### src/rtl/kernel_conv_pkg.sv
// Shared constants and FSM encoding for the kernel convolution engine.
package kernel_conv_pkg;
  localparam int MAX_KERNEL = 7;
  localparam int PIX_W      = 8;
  localparam int DIV_CYCLES = 32;
  localparam int ACC_W      = 32;

  typedef enum logic [2:0] {
    IDLE,
    ACCEPT,
    MAC,
    DIV,
    OUT
  } state_t;
endpackage

### src/rtl/seq_divider.sv
// Restoring divider: one quotient bit per cycle, DIV_CYCLES iterations after start.
module seq_divider
  import kernel_conv_pkg::*;
(
  input  logic             clk,
  input  logic             rst,
  input  logic             start,
  input  logic [ACC_W-1:0] dividend,
  input  logic [ACC_W-1:0] divisor,
  output logic [ACC_W-1:0] quotient,
  output logic             done,
  output logic             div0
);
  localparam int CW = $clog2(DIV_CYCLES);
  localparam logic [CW-1:0] LAST_CNT = CW'(DIV_CYCLES - 1);

  logic [ACC_W-1:0] rem;
  logic [ACC_W-1:0] dsr;
  logic [CW-1:0]    cnt;
  logic             running;
  logic [ACC_W:0]   rem_sh;
  logic [ACC_W:0]   diff;

  always_comb begin
    rem_sh = {rem, quotient[ACC_W-1]};
    diff   = rem_sh - {1'b0, dsr};
  end

  always_ff @(posedge clk) begin
    if (rst) begin
      rem      <= '0;
      dsr      <= '0;
      quotient <= '0;
      cnt      <= '0;
      running  <= 1'b0;
      done     <= 1'b0;
      div0     <= 1'b0;
    end else begin
      done <= 1'b0;
      if (start) begin
        quotient <= dividend;
        rem      <= '0;
        dsr      <= divisor;
        div0     <= (divisor == '0);
        cnt      <= '0;
        running  <= 1'b1;
      end else if (running) begin
        // diff[ACC_W] is the borrow: set means the trial subtraction is restored
        rem      <= diff[ACC_W] ? rem_sh[ACC_W-1:0] : diff[ACC_W-1:0];
        quotient <= {quotient[ACC_W-2:0], ~diff[ACC_W]};
        cnt      <= cnt + CW'(1);
        if (cnt == LAST_CNT) begin
          running <= 1'b0;
          done    <= 1'b1;
        end
      end
    end
  end
endmodule

### src/rtl/kernel_conv.sv
// Weighted-window filter: serial MAC over a KxK neighbourhood, rounded
// normalisation by the weight total, saturated pixel result.
module kernel_conv
  import kernel_conv_pkg::*;
#(
  parameter int MAX_KERNEL = kernel_conv_pkg::MAX_KERNEL,
  parameter int PIX_W      = kernel_conv_pkg::PIX_W
) (
  input  logic                                         clk,
  input  logic                                         rst,
  input  logic                                         start,
  input  logic [$clog2(MAX_KERNEL)-1:0]                kernel_size,
  input  logic [MAX_KERNEL-1:0][MAX_KERNEL-1:0][7:0]   kernel,
  input  logic [31:0]                                  sum,
  input  logic [MAX_KERNEL-1:0][MAX_KERNEL-1:0][PIX_W-1:0] window,
  input  logic                                         win_valid,
  output logic                                         win_ready,
  output logic [PIX_W-1:0]                             pix_out,
  output logic                                         pix_valid,
  input  logic                                         out_ready,
  output logic                                         busy,
  output logic                                         err_div0
);
  localparam int KW = $clog2(MAX_KERNEL);
  localparam logic [ACC_W-1:0] PIX_MAX = ACC_W'(2**PIX_W - 1);

  state_t                                           state;
  logic [MAX_KERNEL-1:0][MAX_KERNEL-1:0][7:0]       kernel_r;
  logic [MAX_KERNEL-1:0][MAX_KERNEL-1:0][PIX_W-1:0] win_r;
  logic [31:0]                                      sum_r;
  logic [KW-1:0]                                    k_r;
  logic [KW-1:0]                                    x;
  logic [KW-1:0]                                    y;
  logic [ACC_W-1:0]                                 acc;

  logic [KW-1:0]    k_last;
  logic             mac_last;
  logic [ACC_W-1:0] prod;
  logic [ACC_W-1:0] div_dividend;
  logic             div_start;
  logic [ACC_W-1:0] quotient;
  logic             div_done;
  logic             div_div0;

  // The divider is loaded on the final MAC edge with the last product folded
  // in combinationally, so no extra cycle sits between MAC and DIV.
  always_comb begin
    k_last       = k_r - KW'(1);
    mac_last     = (x == k_last) && (y == k_last);
    prod         = ACC_W'(kernel_r[x][y]) * ACC_W'(win_r[x][y]);
    div_dividend = acc + prod + (sum_r >> 1);
    div_start    = (state == MAC) && mac_last && !start;
  end

  seq_divider u_div (
    .clk      (clk),
    .rst      (rst),
    .start    (div_start),
    .dividend (div_dividend),
    .divisor  (sum_r),
    .quotient (quotient),
    .done     (div_done),
    .div0     (div_div0)
  );

  always_ff @(posedge clk) begin
    if (rst) begin
      state     <= IDLE;
      kernel_r  <= '0;
      win_r     <= '0;
      sum_r     <= '0;
      k_r       <= '0;
      x         <= '0;
      y         <= '0;
      acc       <= '0;
      pix_out   <= '0;
      pix_valid <= 1'b0;
      win_ready <= 1'b0;
      busy      <= 1'b0;
      err_div0  <= 1'b0;
    end else if (start) begin
      kernel_r  <= kernel;
      sum_r     <= sum;
      k_r       <= (kernel_size == '0) ? KW'(1) : kernel_size;
      err_div0  <= 1'b0;
      pix_valid <= 1'b0;
      win_ready <= 1'b1;
      busy      <= 1'b0;
      state     <= ACCEPT;
    end else begin
      case (state)
        IDLE: ;
        ACCEPT: begin
          if (win_valid) begin
            win_r     <= window;
            acc       <= '0;
            x         <= '0;
            y         <= '0;
            win_ready <= 1'b0;
            busy      <= 1'b1;
            state     <= MAC;
          end
        end
        MAC: begin
          acc <= acc + prod;
          if (mac_last) begin
            state <= DIV;
          end else if (x == k_last) begin
            x <= '0;
            y <= y + KW'(1);
          end else begin
            x <= x + KW'(1);
          end
        end
        DIV: begin
          if (div_done) begin
            if (div_div0) begin
              pix_out  <= '0;
              err_div0 <= 1'b1;
            end else if (quotient > PIX_MAX) begin
              pix_out <= '1;
            end else begin
              pix_out <= quotient[PIX_W-1:0];
            end
            pix_valid <= 1'b1;
            state     <= OUT;
          end
        end
        OUT: begin
          if (out_ready) begin
            pix_valid <= 1'b0;
            win_ready <= 1'b1;
            busy      <= 1'b0;
            state     <= ACCEPT;
          end
        end
        default: state <= IDLE;
      endcase
    end
  end
endmodule

### config.mk
export PLATFORM = ihp-sg13g2
export DESIGN_NAME = kernel_conv
export DESIGN_NICKNAME = d
export VERILOG_FILES = /design/src/rtl/kernel_conv_pkg.sv /design/src/rtl/seq_divider.sv /design/src/rtl/kernel_conv.sv
export SDC_FILE = /design/constraint.sdc
export NUM_CORES = 2
export LEC_CHECK = 0
export BUFFER_PORTS_ARGS = -buffer_cell sg13g2_buf_4
export CORE_MARGIN = 20
export CORE_UTILIZATION = 51
export CTS_BUF_LIST = sg13g2_buf_2 sg13g2_buf_4 sg13g2_buf_8
export DETAILED_ROUTE_END_ITERATION = 6
export PLACE_DENSITY = 0.73
export SETUP_SLACK_MARGIN = 0.2
export SYNTH_ARGS = -nofsm -noshare
export SYNTH_HDL_FRONTEND = slang
export SYNTH_SLANG_ARGS = --single-unit
### constraint.sdc
create_clock -name clk -period 7.1 [get_ports clk]
set_input_delay 0.71 -clock clk [delete_from_list [all_inputs] [get_ports clk]]
set_output_delay 0.71 -clock clk [all_outputs]
set_load 0.005 [all_outputs]
==> results.sh <==
export IMPL_dp_hpwl_um=245000
export IMPL_dr_first_iter_drc_count=3835
export IMPL_yosysUniqueCellTypes=43
export IMPL_grt_pass1_vias=52800
export IMPL_num_io_pins=836
export IMPL_timing_rr_start="x[0]"
export IMPL_ir_drop_mv=6.40
export IMPL_holdPathStages=2
export IMPL_die_area_um2=245000
export IMPL_clkLatencyLatePin_ns=0.46
export IMPL_grtUsageTotal_pct=14.8
export IMPL_ys_top_cells_by_count="nand2_1, a21oi_1, dfrbpq_1"
export IMPL_synth_cells=6627
export IMPL_r2r_cells=47
export IMPL_synthSimpleGateAreaFrac_pct=21.5
export IMPL_synth_xor_xnor_area_share_pct=3.34
export IMPL_holdWs_ns=0.297
export IMPL_cts_buffers=172
export IMPL_num_antenna_cells=0
export IMPL_skew_ns=0.0175
export IMPL_p_leak_nw=5470
export IMPL_min_period_over_period_pct=97.2
export IMPL_die_height_um=495
export IMPL_drv_slew=0
export IMPL_drv_cap=0
export IMPL_dp_slack_ns=-0.126
export IMPL_ys_warn_count=1
export IMPL_setup_viol=0
export IMPL_synth_seq_cells=976
export IMPL_h_tree_depth=5
export IMPL_drtAntennaViolNets=0
export IMPL_synth_area_mux_share_pct=7.70
export IMPL_startpoint_type="register"
export IMPL_clock_root_buffer="buf_8"
export IMPL_max_stage_delay_ns=0.30
export IMPL_synth_comb_area_leader="simple AND/OR/NAND/NOR gates"
export IMPL_synth_compound_area_share_pct=13.9
export IMPL_cts_sinks=976
export IMPL_wl_metal4_um=17400
export IMPL_area_delta_synth_final_pct=21.9
export IMPL_worst_slack_ns=0.199
export IMPL_wirelength_um=291000
export IMPL_start_util_pct=51.6
export IMPL_routedWlPerCell_um=33.1
export IMPL_via_per_inst=6.09
export IMPL_slew_headroom_pct=18.3
export IMPL_ys_seq_area_share_pct=45.3
export IMPL_drc_errors=0
export IMPL_gp_congestion=0.632
export IMPL_clk_pin_slew_worst_paths_ns=0.03
export IMPL_syn_avg_cell_area_um2=15.9
export IMPL_multi_input_area_um2=49300
export IMPL_path_buf_inv=11
export IMPL_hold_end="win_r[269]"
export IMPL_fillerInstances=10500
export IMPL_period_minus_slack_ns=6.90
export IMPL_min_delay_start="win_r[269]"
export IMPL_port_buffers=835
export IMPL_setup_tns_ns=0
export IMPL_cts_hold_buf=0
export IMPL_rsz0062_at_grt="true"
export IMPL_fmax_mhz=145
export IMPL_grt_overflow_total=0
export IMPL_cts_tree="built"
export IMPL_power_density_nw_per_um2=94.3
export IMPL_tapCellCount=0
export IMPL_hold_class="register to register"
export IMPL_worstPathRequired_ns=7.44
export IMPL_critical_path_class="register to register"
export IMPL_power_mw=12.1
export IMPL_worst_path_max_delay_cell="mux4_1"
export IMPL_yosys_top_cells_area="dfrbpq_1, nand2_1, a21oi_1"
export IMPL_hold_violations=0
export IMPL_nNetsFinal=9606
export IMPL_post_synth_top_count_cell="nand2_1"
export IMPL_seq_area_um2=47800
export IMPL_layout_drive_gt1_share_pct=14.4
export IMPL_die_x_um=495
export IMPL_regToRegEndpoint="u_div.quotient[28]"
export IMPL_cts_buffer_depth=4
export IMPL_drv_fanout=1
export IMPL_crit_arrival_ns=7.24
export IMPL_cp_end_kind="register"
export IMPL_synthFlopType="dfrbpq_1"
export IMPL_first_pass_iters=5
export IMPL_antenna_found_initial=0
export IMPL_crit_path_max_fanout=8
export IMPL_path_delay_family="compound AO/OA/AOI/OAI gates"
export IMPL_worstMarginPinSlew_ns=2.05
export IMPL_yosys_area_top_type_share_pct=45.3
export IMPL_num_rows=119
export IMPL_num_vias=53600
export IMPL_synth_area_um2=106000
export IMPL_core_area_um2=204000
export IMPL_synth_area_leader_cell="dfrbpq_1"
export IMPL_wl_metal2_um=147000
export IMPL_wl_metal3_um=125000
export IMPL_status="finished, violations left"
export IMPL_violations="max-fanout violations"
export IMPL_reg2reg_slack_ns=0.20
export IMPL_grt_start_max_net_pins=17
export IMPL_grt_pass1_wl_um=412000
worst max path at each step:
stage	slack, ns	end	cells after the start	from
global route	-0.17	u_div.quotient[28]	46	x[0]
floorplan	1.13	u_div.quotient[28]	50	x[0]
global placement	0.06	u_div.quotient[28]	41	x[1]
finish	0.20	u_div.quotient[28]	47	x[0]
detailed placement	-0.13	u_div.quotient[28]	40	x[1]
CTS	0.19	u_div.quotient[28]	43	x[1]
worst min-delay path, cell delays in order (launching register included):
cell and delay [ns]:
dfrbpq_1 0.18, nand2_1 0.03, a21oi_1 0.05
cells by family (layout without fill, tap and decap cells):
| kind of cell | Yosys count | in the layout |
|---|---|---|
| AND/OR/NAND/NOR | 2763 | 2763 |
| AO/OA/AOI/OAI | 1518 | 1518 |
| flip-flops | 976 | 976 |
| buffers and inverters | 809 | 1996 |
| multiplexers | 317 | 317 |
| XOR/XNOR | 243 | 243 |
| other | 1 | 976 |
layout by cell type (no fill, tap or decap), types with 24 or more instances in the layout:
cell      count
nand2_1    1453
a21oi_1    1052
tiehi       976
dfrbpq_1    973
buf_4       853
buf_1       740
nand2b_1    483
nor2_1      252
buf_8       207
o21ai_1     198
mux2_1      190
xnor2_1     182
mux4_1      119
a22oi_1     105
inv_1       100
nor2b_1      93
a221oi_1     81
nor3_1       80
nand3_1      80
buf_2        76
and2_1       68
xor2_1       61
a21o_1       52
nand4_1      45
or2_1        35
nor4_1       29
nand3b_1     26
nor4_2       24
a21oi_2      24
stage by stage:
step / utilization (%) / area, µm² / std cells
finish: 62.9 / 129000 / 8789
global route: 62.9 / 129000 / 8789
CTS: 62.2 / 127000 / 8688
detailed placement: 60.1 / 123000 / 8499
global placement: 60.1 / 123000 / 8499
floorplan: - / 113000 / 7602
registers in the layout, indices dropped and copies added, names as in the netlist, 3 cells and up:
register        cells
kernel_r          392
win_r             392
acc                32
sum_r              32
u_div.dsr          32
u_div.quotient     32
u_div.rem          32
pix_out             8
u_div.cnt           5
k_r                 3
state               3
x                   3
y                   3
cell type report:
type                            instances  share of cell area, %
Timing Repair Buffer                 1711                   15.3
Multi-Input combinational cell       4841                   38.3
Inverter                              104                  0.448
Clock buffer                          177                   3.24
Tie cell                              976                   5.50
Sequential cell                       976                   37.2
Clock inverter                          4                 0.0226
power by group:
group | internal (mW) | total, mW | switching [mW]
sequential | 7.66 | 7.74 | 0.0856
clock | 1.84 | 3.33 | 1.48
combinational | 0.528 | 1.06 | 0.536
total | 10.0 | 12.1 | 2.11
timing repair:
action                     4_1_cts  5_1_grt
setup endpoints to repair        7       11
pin swaps                        7      121
resized for setup                4      135
setup buffers                    8      101
layer usage:
| layer | global-route usage (%) | vias to the layer above | part of all wire (%) |
|---|---|---|---|
| Metal2 | 36.3 | 25000 | 51 |
| Metal5 | 0.148 | - | 0.35 |
| Metal4 | 0.839 | 43 | 6.0 |
| Metal1 | - | 26500 | - |
| Metal3 | 23.0 | 1940 | 43 |
Power figures use the tool's default switching activity.
